--- config.mk ---
export PLATFORM = ihp-sg13g2
export DESIGN_NAME = pc_gen
export DESIGN_NICKNAME = d
export VERILOG_FILES = /design/src/rtl/pc_gen_pkg.sv /design/src/rtl/ras_stack.sv /design/src/rtl/pc_gen.sv
export SDC_FILE = /design/constraint.sdc
export NUM_CORES = 1
export LEC_CHECK = 0
export ABC_AREA = 1
export BUFFER_PORTS_ARGS = -buffer_cell sg13g2_buf_2
export CAP_MARGIN = 20
export CORE_MARGIN = 35
export CORE_UTILIZATION = 45
export DETAILED_ROUTE_END_ITERATION = 16
export GPL_ROUTABILITY_DRIVEN = 0
export PLACE_DENSITY = 0.64
export SLEW_MARGIN = 20
export SYNTH_ARGS = -nofsm -noshare
export SYNTH_HDL_FRONTEND = slang
export SYNTH_SLANG_ARGS = --single-unit
--- constraint.sdc ---
create_clock -name i_clock -period 3.7 [get_ports i_clock]
set_input_delay 0.925 -clock i_clock [delete_from_list [all_inputs] [get_ports i_clock]]
set_output_delay 0.925 -clock i_clock [all_outputs]
set_load 0.01 [all_outputs]
--- src/rtl/pc_gen_pkg.sv ---
// pc_gen_pkg: shared address type, next-PC op encoding and instruction size for pc_gen.
package pc_gen_pkg;
  localparam int ADDR_W = 32;
  localparam int INST_BYTES = 4;
  typedef logic [ADDR_W-1:0] inst_addr_t;
  typedef enum logic [2:0] {
    PC_SEQ  = 3'd0,
    PC_REL  = 3'd1,
    PC_REG  = 3'd2,
    PC_TRAP = 3'd3,
    PC_RET  = 3'd4
  } pc_op_t;
endpackage

--- src/rtl/ras_stack.sv ---
// ras_stack: circular return address stack; pushing when full overwrites the oldest entry,
// push+pop together replaces the top in place.
module ras_stack #(
  parameter int DEPTH = 4,
  parameter int WIDTH = 32
) (
  input  logic             clk,
  input  logic             rst_n,
  input  logic             push,
  input  logic             pop,
  input  logic [WIDTH-1:0] din,
  output logic [WIDTH-1:0] top,
  output logic             empty,
  output logic             full
);
  localparam int PW = $clog2(DEPTH);
  localparam int CW = $clog2(DEPTH + 1);
  logic [WIDTH-1:0] mem [DEPTH];
  logic [PW-1:0] ptr;
  logic [CW-1:0] count;
  assign top = mem[ptr];
  assign empty = count == '0;
  assign full = count == CW'(DEPTH);
  always_ff @(posedge clk)
    if (push) mem[pop ? ptr : ptr + PW'(1)] <= din;
  always_ff @(posedge clk or negedge rst_n)
    if (!rst_n) begin
      ptr <= '0;
      count <= '0;
    end else if (push && !pop) begin
      ptr <= ptr + PW'(1);
      count <= full ? count : count + CW'(1);
    end else if (pop && !push && !empty) begin
      ptr <= ptr - PW'(1);
      count <= count - CW'(1);
    end
endmodule

--- src/rtl/pc_gen.sv ---
// pc_gen: fetch-stage PC register with SEQ/REL/REG/TRAP/RET next-PC selection and a RAS.
// Define PCGEN_COMPRESSED_EN to add i_instSize (2-byte instructions, bit0 alignment check).
module pc_gen
  import pc_gen_pkg::*;
#(
  parameter int ADDR_WIDTH = 32,
  parameter logic [ADDR_WIDTH-1:0] RESET_VECTOR = '0,
  parameter int RAS_DEPTH = 4
) (
  input  logic                  i_clock,
  input  logic                  i_reset,
  input  logic                  i_stall,
  input  logic [2:0]            i_op,
  input  inst_addr_t            i_instIMM,
  input  inst_addr_t            i_regData,
  input  logic [ADDR_WIDTH-1:0] i_trapVector,
  input  logic                  i_rasPush,
  input  logic                  i_rasPop,
`ifdef PCGEN_COMPRESSED_EN
  input  logic                  i_instSize,
`endif
  output logic [ADDR_WIDTH-1:0] o_pc,
  output logic                  o_misaligned,
  output logic                  o_rasEmpty,
  output logic                  o_rasFull
);
  typedef logic [ADDR_WIDTH-1:0] addr_t;
`ifdef PCGEN_COMPRESSED_EN
  localparam int CHK_BIT = 0;
  addr_t inc;
  assign inc = i_instSize ? addr_t'(2) : addr_t'(INST_BYTES);
`else
  localparam int CHK_BIT = 1;
  addr_t inc;
  assign inc = addr_t'(INST_BYTES);
`endif
  pc_op_t op;
  addr_t imm, link, rel_t, reg_t, target, ras_top;
  logic mis, ok, ras_empty;
  assign op = pc_op_t'(i_op);
  assign imm = addr_t'($signed(i_instIMM));
  assign link = o_pc + inc;
  assign rel_t = o_pc + imm;
  assign reg_t = (addr_t'(i_regData) + imm) & ~addr_t'(1);
  always_comb begin
    target = op == PC_REL  ? rel_t :
             op == PC_REG  ? reg_t :
             op == PC_TRAP ? i_trapVector :
             op == PC_RET  ? (ras_empty ? reg_t : ras_top) : link;
    mis = op != PC_TRAP && target[CHK_BIT];
    ok = !i_stall && !mis;
  end
  ras_stack #(.DEPTH(RAS_DEPTH), .WIDTH(ADDR_WIDTH)) u_ras (
    .clk(i_clock),
    .rst_n(i_reset),
    .push(i_rasPush && ok),
    .pop(i_rasPop && ok),
    .din(link),
    .top(ras_top),
    .empty(ras_empty),
    .full(o_rasFull)
  );
  assign o_rasEmpty = ras_empty;
  always_ff @(posedge i_clock or negedge i_reset)
    if (!i_reset) begin
      o_pc <= RESET_VECTOR;
      o_misaligned <= 1'b0;
    end else begin
      o_misaligned <= !i_stall && mis;
      if (ok) o_pc <= target;
    end
endmodule

# Word level (Yosys, flattened, before mapping)
# Memory sizes are Yosys's and may differ from the RTL's.
# Cells that the tools add are included.
# totals
register_bits	38
mem_bits_rw	128
input_bits	104
output_inout_bits	35
word_cells	48
memories	1
# mem_list
name	words	word_bits	rd	rd_clocked_by_memory_dff	write_ports	line	text
u_ras.mem	4	32	1	0	1	ras_stack.sv:18	logic [WIDTH-1:0] mem [DEPTH];
# classes
n_addsub	7
eq_ne	7
muxes	13
reduce_logical	16
# ops
operator	count
$mux 32	5
$add 32x32->32	2
$add 32x3->32 const B	1
$mux 3	3
$logic_and 1x1->1	8
$eq 3x2->1 const B	2
$eq 3x3->1 const B	2
$mux 2	3
$logic_not 1->1	5
$add 3x1->3 const B	1
$eq 3x1->1 const B	1
$logic_not 3->1	1
$ne 3x2->1 const B	1
$sub 3x1->3 const B	1
$add 2x1->2 const B	1
$mux 1	2
$ne 2x2->1 const B	1
$reduce_and 2->1	1
$reduce_bool 2->1	1
$sub 2x1->2 const B	1

# Logic depth before layout (Yosys ltp)
# Gate-level depths: netlist of run 1.
# depth
word_depth	15
ltp_mapped	47
ltp_nobuf	46

# Hierarchy
# Synthesis of run 1 repeated with hierarchy kept, for this count alone.
# unflattened
cells_unflattened	1909
area_unflattened_um2	23284.8
# by_module_without_submodules
mod	instances	cells_per_inst	area_per_inst_um2	seq_area_each_um2
ras_stack	1	822	12590.1	6515.5
pc_gen	1	1087	10694.7	1616.6

# Least setup slack after synthesis of run 1
# Ideal clock, no wire load.
# synth_path
kind	input port to flip-flop
startpoint	input i_regData[0]
endpoint	register o_pc[30]
setup_ns	0.123
arrival_ns	3.440
required_time_ns	3.577
setup_slack_ns	0.137
path_stages	40
path_buffers	0
path_cell_list	nand2_1 > inv_2 > a21oi_1 > nand2_2 > nand2_2 > nand2_1 > nand2_2 > o21ai_1 > nand3b_1 > nand2b_1 > nand3_1 > nand2_1 > nand3_1 > nand2_1 > nand3_1 > nand2_2 > nand3_1 > nand2_1 > [4 not listed] > nand3_1 > nand2_1 > nand3_1 > nand2_1 > nand3_1 > nand2_1 > nand3_1 > nand2_1 > nand3_1 > nand2_1 > nand2_1 > nand2_1 > nand3_1 > nand2_1 > nand2_1 > nand2_1 > nand2_1 > a21oi_1
# synth_via
elab_chain_cells	9
# synth_lines
item	line	text
from (decl)	pc_gen.sv:15	input inst_addr_t i_regData,
$add 32x32->32 (*)	pc_gen.sv:44	assign reg_t = (addr_t'(i_regData) + imm) & ~addr_t'(1);
$mux 32 (2 in a row)	pc_gen.sv:49	op == PC_RET ? (ras_empty ? reg_t : ras_top) : link;
$mux 32	pc_gen.sv:48	op == PC_TRAP ? i_trapVector :
$mux 32 (*)	pc_gen.sv:47	op == PC_REG ? reg_t :
$mux 32 (*)	pc_gen.sv:46	target = op == PC_REL ? rel_t :
$logic_and 1x1->1	pc_gen.sv:50	mis = op != PC_TRAP && target[CHK_BIT];
$logic_not 1->1	pc_gen.sv:51	ok = !i_stall && !mis;
$logic_and 1x1->1	pc_gen.sv:51	
to (signal assigned)	pc_gen.sv:70	if (ok) o_pc <= target;
to (decl)	pc_gen.sv:22	output logic [ADDR_WIDTH-1:0] o_pc,
# Mark *: on every way between the ends. The rest lies on a longest branch, timed or not.
# A chain may end at the register's enable or synchronous reset.

# Worst setup path in the final report of run 1
# layout_path
startpoint	input i_instIMM[0]
endpoint	register o_pc[19]
# layout_via
elab_chain_cells	9
elab_cells_between_ends	10
classes_between	2 x add/sub; 5 x mux; 3 x reduce/logical
# layout_lines
item	line	text
from (decl)	pc_gen.sv:14	input inst_addr_t i_instIMM,
$add 32x32->32	pc_gen.sv:44	
$mux 32 (2 in a row)	pc_gen.sv:49	
$mux 32	pc_gen.sv:48	
$mux 32	pc_gen.sv:47	
$mux 32 (*)	pc_gen.sv:46	
$logic_and 1x1->1	pc_gen.sv:50	
$logic_not 1->1	pc_gen.sv:51	
$logic_and 1x1->1	pc_gen.sv:51	
# Marks and branches as above.

==> summary.txt, run 1 <==
Power and ir drop
  – Internal power: 0.00597 W
  – Sw Ratio: 32.2%
  – Switch Pwr: 0.00284 W
  – Sequential power share: 44.2%
  – VDD IR max: 4.86 mV
  – Pwr dens: 336 nW/um2
  – Power share of the combinational group: 34.1%
  – Tot Pwr: 0.00882 W
  – Clock group share of total power: 21.6%
  – P_leak: 1320 nW

Setup path
  – Worst EP required: 3.95 ns
  – RR Startpoint: o_pc[2]$_DFFE_PN0P_
  – Critical-path top delay cell: nand3_1
  – Worst R2R Setup Slack: 0.11 ns
  – CP Data Arrival Time: 4.07 ns
  – FF-to-FF path depth: 47
  – Crit path top cell by count: buf_1
  – Worst Setup End Kind: flop
  – Crit path kind: input port to flop
  – RR Endpoint: o_pc[31]$_DFFE_PN0P_
  – CP Max Fanout: 2
  – Max incr delay on CP: 0.12 ns
  – CP startpoint kind: input port

Cells and area
  – Area Overhead vs Synth: 25.4%
  – Final Instance Area: 26,300 um2
  – Core Util, Final: 57.6%
  – Fraction of layout cells with a size suffix above 1: 12.1%
  – Fillers: 2,731
  – # diodes: 0
  – Final net count: 2,337

Synthesis
  – Count of state elements after synthesis: 166
  – Synth cell count leaders: 346 x nand2_1, 222 x inv_1, 180 x o21ai_1
  – Netlist cell types: 32
  – Share of the synthesized area in the top cell type: 38.8%
  – Syn. warnings: 1
  – Register area share after synthesis: 38.8%
  – Synth area leaders: dfrbpq_1 39%, nand2_1 12%, o21ai_1 7.8%, a21oi_1 6.6%, inv_1 5.8%
  – Most common cell in the netlist: nand2_1
  – Cell area after synthesis: 20,900 um2
  – Synth area leader: dfrbpq_1
  – Synth Instances: 1,707
  – Synth Flop Type: dfrbpq_1
  – Post-Syn Area per Cell: 12.3 um2

Flow run
  – Max Cap Viol: 0

Global route
  – Number of global-route vias before repair: 12,300
  – Initial antenna violation count: 0
  – First-pass GRT wire length: 82,600 um
  – GRT Overall Usage: 8.70%
  – Largest net degree at the start of global routing: 17
  – Grt ovf: 0

Drt
  – Iteration count of the initial detailed-routing pass: 4
  – Routed Metal4 length: 2260 um
  – 1st-iter DRT viols: 644
  – Routed Wire Length: 55,100 um
  – Detailed-route via count: 12,400
  – Metal3 routed WL: 26,400 um
  – Post-DR wirelength/cell: 24.6 um
  – Post-DRT Antenna Nets: 0
  – Routed vias/inst: 5.53
  – Wl on Metal2: 26,400 um
  – DR DRC count: 0

STA
  – Max-fanout violation count: 1
  – Tmin final: 3.82 ns
  – Final WS setup: -0.122 ns
  – Skew final: 0.0111 ns
  – Setup-failing EPs final: 2
  – Fmax: 0.262 GHz
  – Final hold violation count: 0
  – Worst slew margin: 83.6%
  – RSZ-0062 raised after global routing: yes
  – Period Utilization, post-route: 103%
  – Setup TNS: -0.172 ns
  – Worst slew pin tran: 0.411 ns
  – Fin. max-slew vios: 0

CTS
  – Root buffer cell: buf_8
  – Total CTS buffers: 49
  – Max H-tree Level: 5
  – Insertion delay to the later sink of the worst-skew pair: 0.38 ns
  – CTS tree: done
  – CTS Sinks: 166
  – Max clock buf depth: 3
  – Reg clk slew, reported paths: 0.03 ns

Die
  – Total core area: 45,600 um2
  – Number of well taps: 0
  – Die Height: 286 um
  – Die Area: 81,600 um2
  – Initial core utilization: 45.9%
  – # IOs: 139
  – Row count: 56
  – Die width: 286 um

Placement
  – IO buf count: 138
  – DP HPWL: 45,500 um
  – Placed Area: 24,300 um2

Outcome
  – Status: finished with violations
  – Failing checks: fanout limit, setup timing

Min path
  – Hold depth: 2
  – Worst Hold Path EP: u_ras.mem[2][8]$_DFFE_PP_
  – Min-delay src: u_ras.mem[2][8]$_DFFE_PP_
  – HP Class: flop to flop
cell families after synthesis:
family	after synthesis	share of synthesized area (%)
multiplexers	3	0.260
other	1	0.0347
AND/OR/NAND/NOR	774	30.1
flip-flops	166	38.8
AO/OA/AOI/OAI	406	18.6
buffers and inverters	315	9.29
XOR/XNOR	42	2.91
final cells by class:
cell class	instances	area (um2)	share of cell area, %
multi-input cells	1225	10900	41.6
flip-flops and latches	166	8130	31.0
repair buffers	422	3390	12.9
clock buffers	49	1500	5.73
inverters	241	1350	5.15
tie cells	128	929	3.54
clock inverters	6	32.7	0.124
metal layers:
metal	share of wire, %	GRT usage (%)	up-vias
Metal2	48	19.6	5458
Metal3	48	15.6	328
Metal1	-	-	6581
Metal5	0.083	0	-
Metal4	4.1	0.0157	2
stage by stage:
stage | setup WS (ns) | instances | hold slack, ns
2_1_floorplan | 0.137 | 1834 | 0.266
3_3_place_gp | -0.251 | 2148 | 0.275
3_5_place_dp | -0.379 | 2148 | 0.281
4_1_cts | 0.00514 | 2204 | 0.289
5_1_grt | -0.402 | 2237 | 0.299
6_report | -0.122 | 2237 | 0.286
worst max-delay path, delay by kind of cell:
kind / cells / cell delay (ns)
AND/OR/NAND/NOR: 17 / 1.36
AO/OA/AOI/OAI: 5 / 0.43
buffers and inverters: 21 / 1.37
sequential cells by signal, indices dropped and copies added (netlist names):
register and count:
u_ras.mem 128, o_pc 32, u_ras.count 3, u_ras.ptr 2, o_misaligned 1
what timing repair did:
item	in CTS	in global routing
gates resized for setup	0	23
setup buffers	1	34
pin swaps	0	21
hold buffers	0	0
endpoints found under the setup margin	1	6
cell usage in the layout (no fill, tap or decap):
cell type,instances
nand3_1,71
dfrbpq_1,166
nand2b_1,63
nor2_1,162
mux2_1,3
a21oi_2,4
nor2b_1,7
buf_8,35
inv_4,1
o21ai_1,180
inv_2,19
nand2_1,332
nor3_1,30
inv_1,227
buf_1,278
xor2_1,7
and3_1,1
a21o_1,11
a22oi_1,48
a21oi_1,151
and2_1,9
xnor2_1,35
buf_2,141
tiehi,128
nand3b_1,21
nor4_1,16
nor3_2,6
buf_16,17
nand2_2,35
nor2_2,13
or2_1,8
a221oi_1,12
worst max path at each step:
| stage | startpoint | slack, ns | endpoint |
|---|---|---|---|
| floorplan | i_regData[0] | 0.14 | o_pc[30]$_DFFE_PN0P_ |
| global placement | i_instIMM[1] | -0.25 | o_pc[31]$_DFFE_PN0P_ |
| detailed placement | i_instIMM[1] | -0.38 | o_pc[31]$_DFFE_PN0P_ |
| CTS | i_instIMM[1] | 0.005 | o_pc[31]$_DFFE_PN0P_ |
| global route | i_instIMM[0] | -0.40 | o_pc[19]$_DFFE_PN0P_ |
| finish | i_instIMM[0] | -0.12 | o_pc[19]$_DFFE_PN0P_ |
power groups by stage:
stage / registers (W) / clock network (W) / logic [W]
final: 0.00390 / 0.00191 / 0.00301
after global routing: 0.00397 / 0.00200 / 0.00338
after CTS: 0.00390 / 0.00192 / 0.00290
after detailed placement: 0.00392 / 0 / 0.00288
after global placement: 0.00390 / 0 / 0.00283
after floorplan: 0.00384 / 0 / 0.00186
Note: power is estimated with default switching activity, not from simulation.
==> inputs of run 2 (changes only) <==
Settings changed: RECOVER_POWER set to 100.
==> run 2 against run 1 <==
The flow still finishes with violations (fanout limit, setup timing). Sequential share of layout area is essentially flat. Final area is essentially flat. Core utilization is essentially flat. Global-route usage is the same. Largest power group unchanged. Highest routed layer unchanged. Power is essentially flat. Wire length is essentially flat. Sequential power is essentially flat. Clock-buffer cell count is the same. Register-to-register slack is essentially flat. Largest cell class unchanged. Die area is the same. Flip-flop and latch count is the same. Clock power is essentially flat.
==> summary.txt, run 2 (synthesis results as in run 1) <==
STA
  – Max-fanout violation count: 1
  – Period Utilization, post-route: 103%
  – Final WS setup: -0.119 ns
  – Setup TNS: -0.166 ns
  – Hold_ws: 0.286 ns
  – Fmax: 0.262 GHz
  – Skew final: 0.0113 ns
  – RSZ-0062 raised after global routing: yes
  – Final hold violation count: 0
  – Worst slew pin tran: 0.412 ns
  – Setup-failing EPs final: 2
  – Tmin final: 3.82 ns
  – Fin. max-slew vios: 0
  – Worst slew margin: 83.6%

Power and ir drop
  – Switch Pwr: 0.00285 W
  – Internal power: 0.00597 W
  – Sequential power share: 44.2%
  – VDD IR max: 4.88 mV
  – Sw Ratio: 32.3%
  – P_leak: 1320 nW
  – Pwr dens: 336 nW/um2
  – Clock group share of total power: 21.7%
  – Power share of the combinational group: 34.1%

CTS
  – Total CTS buffers: 49
  – Insertion delay to the later sink of the worst-skew pair: 0.38 ns
  – CTS tree: done
  – Hold Buf Count CTS: 0
  – Max H-tree Level: 5
  – Max clock buf depth: 3
  – CTS Sinks: 166
  – Root buffer cell: buf_8
  – Reg clk slew, reported paths: 0.03 ns

Setup path
  – Worst R2R Setup Slack: 0.11 ns
  – Worst Setup End Kind: flop
  – RR Endpoint: o_pc[31]$_DFFE_PN0P_
  – Worst EP required: 3.94 ns
  – CP startpoint kind: input port
  – Max incr delay on CP: 0.12 ns
  – RR Startpoint: o_pc[2]$_DFFE_PN0P_
  – Crit path top cell by count: buf_1
  – FF-to-FF path depth: 47
  – CP Data Arrival Time: 4.06 ns
  – CP Max Fanout: 2
  – Crit path kind: input port to flop
  – Critical-path top delay cell: nand3_1

Drt
  – Post-DR wirelength/cell: 24.7 um
  – DR DRC count: 0
  – Post-DRT Antenna Nets: 0
  – 1st-iter DRT viols: 648
  – Iteration count of the initial detailed-routing pass: 5
  – Routed Wire Length: 55,200 um
  – Routed vias/inst: 5.54
  – Detailed-route via count: 12,400

Cells and area
  – Largest regs: u_ras.mem (128), o_pc (32), u_ras.count (3)
  – Number of flip-flops in the largest register: 128
  – Most frequent cells in the layout: 332 x nand2_1, 282 x buf_1, 227 x inv_1, 180 x o21ai_1, 166 x dfrbpq_1
  – # diodes: 0
  – Fraction of layout cells with a size suffix above 1: 11.9%
  – Area Overhead vs Synth: 25.4%
  – Final net count: 2,337
  – Biggest register: u_ras.mem
  – Core Util, Final: 57.6%
  – Most common cell after layout, fill and taps aside: nand2_1
  – Non-Filler Instances: 2,237

Die
  – Die Area: 81,600 um2
  – Die width: 286 um
  – Total core area: 45,600 um2
  – # IOs: 139
  – Row count: 56
  – Initial core utilization: 45.9%
  – Die Height: 286 um
  – Number of well taps: 0

Global route
  – Initial antenna violation count: 0
  – GRT Overall Usage: 8.70%
  – Number of global-route vias before repair: 12,300
  – Largest net degree at the start of global routing: 17
  – Grt ovf: 0
  – First-pass GRT wire length: 82,600 um

Outcome
  – Status: finished with violations
  – Failing checks: fanout limit, setup timing

Min path
  – Worst Hold Path EP: u_ras.mem[2][8]$_DFFE_PP_
  – Hold depth: 2
  – HP Class: flop to flop
  – Min-delay src: u_ras.mem[2][8]$_DFFE_PP_

Flow run
  – Max Cap Viol: 0

Placement
  – DP HPWL: 45,500 um
  – # placed instances: 2,148
  – IO buf count: 138
## run 2: cell count changes in the layout (fill, tap and decap cells not counted)
| cell | previous run | this run |
|---|---|---|
| buf_1 | 278 | 282 |
| buf_2 | 141 | 137 |
## run 2: how the worst max path moves through the flow
stage                            start                    to  slack [ns]  cells after the start
after global placement    i_instIMM[1]  o_pc[31]$_DFFE_PN0P_       -0.25                     40
after floorplan           i_regData[0]  o_pc[30]$_DFFE_PN0P_        0.14                     40
final                     i_instIMM[0]  o_pc[19]$_DFFE_PN0P_       -0.12                     43
after detailed placement  i_instIMM[1]  o_pc[31]$_DFFE_PN0P_       -0.38                     40
after CTS                 i_instIMM[1]  o_pc[31]$_DFFE_PN0P_       0.005                     40
after global routing      i_instIMM[0]  o_pc[19]$_DFFE_PN0P_       -0.40                     43
## run 2: power groups by stage
stage	logic [W]	clock network, W	registers (W)
5_1_grt	0.00337	0.00200	0.00397
6_report	0.00301	0.00191	0.00390
2_1_floorplan	0.00186	0	0.00384
3_5_place_dp	0.00288	0	0.00392
4_1_cts	0.00290	0.00192	0.00390
3_3_place_gp	0.00283	0	0.00390
## run 2: worst max-delay path, delay by kind of cell
family / cells / cell delay (ns)
compound gates: 5 / 0.43
buf+inv: 21 / 1.37
simple gates: 17 / 1.36
## run 2: final cells by class
type	instances	area, um2
clock buffer	49	1500
clock inverter	6	32.7
fill	2734	19400
inverter	241	1350
multi-input combinational	1225	10900
sequential	166	8130
tie	128	929
timing repair buffer	422	3380
## run 2: what timing repair did
action                     CTS  global route
pin swaps                    0            21
resized for setup            0            23
gates cloned                 0             0
setup endpoints to repair    1             6
setup buffers                1            34
## run 2: metal layers
layer   GRT usage [%]  share of wire, %  routed length, um
Metal2           19.6                48              26500
Metal3           15.6                48              26400
Metal5              0             0.083                 46
Metal4         0.0157               3.9               2160
## run 2: stage by stage
stage                     total power, W  area (um2)  worst slack (ns)
after floorplan                  0.00570       21900             0.137
after global placement           0.00672       24300            -0.251
after detailed placement         0.00679       24300            -0.379
after CTS                        0.00872       25900           0.00514
after global routing             0.00935       26300            -0.402
final                            0.00882       26300            -0.119
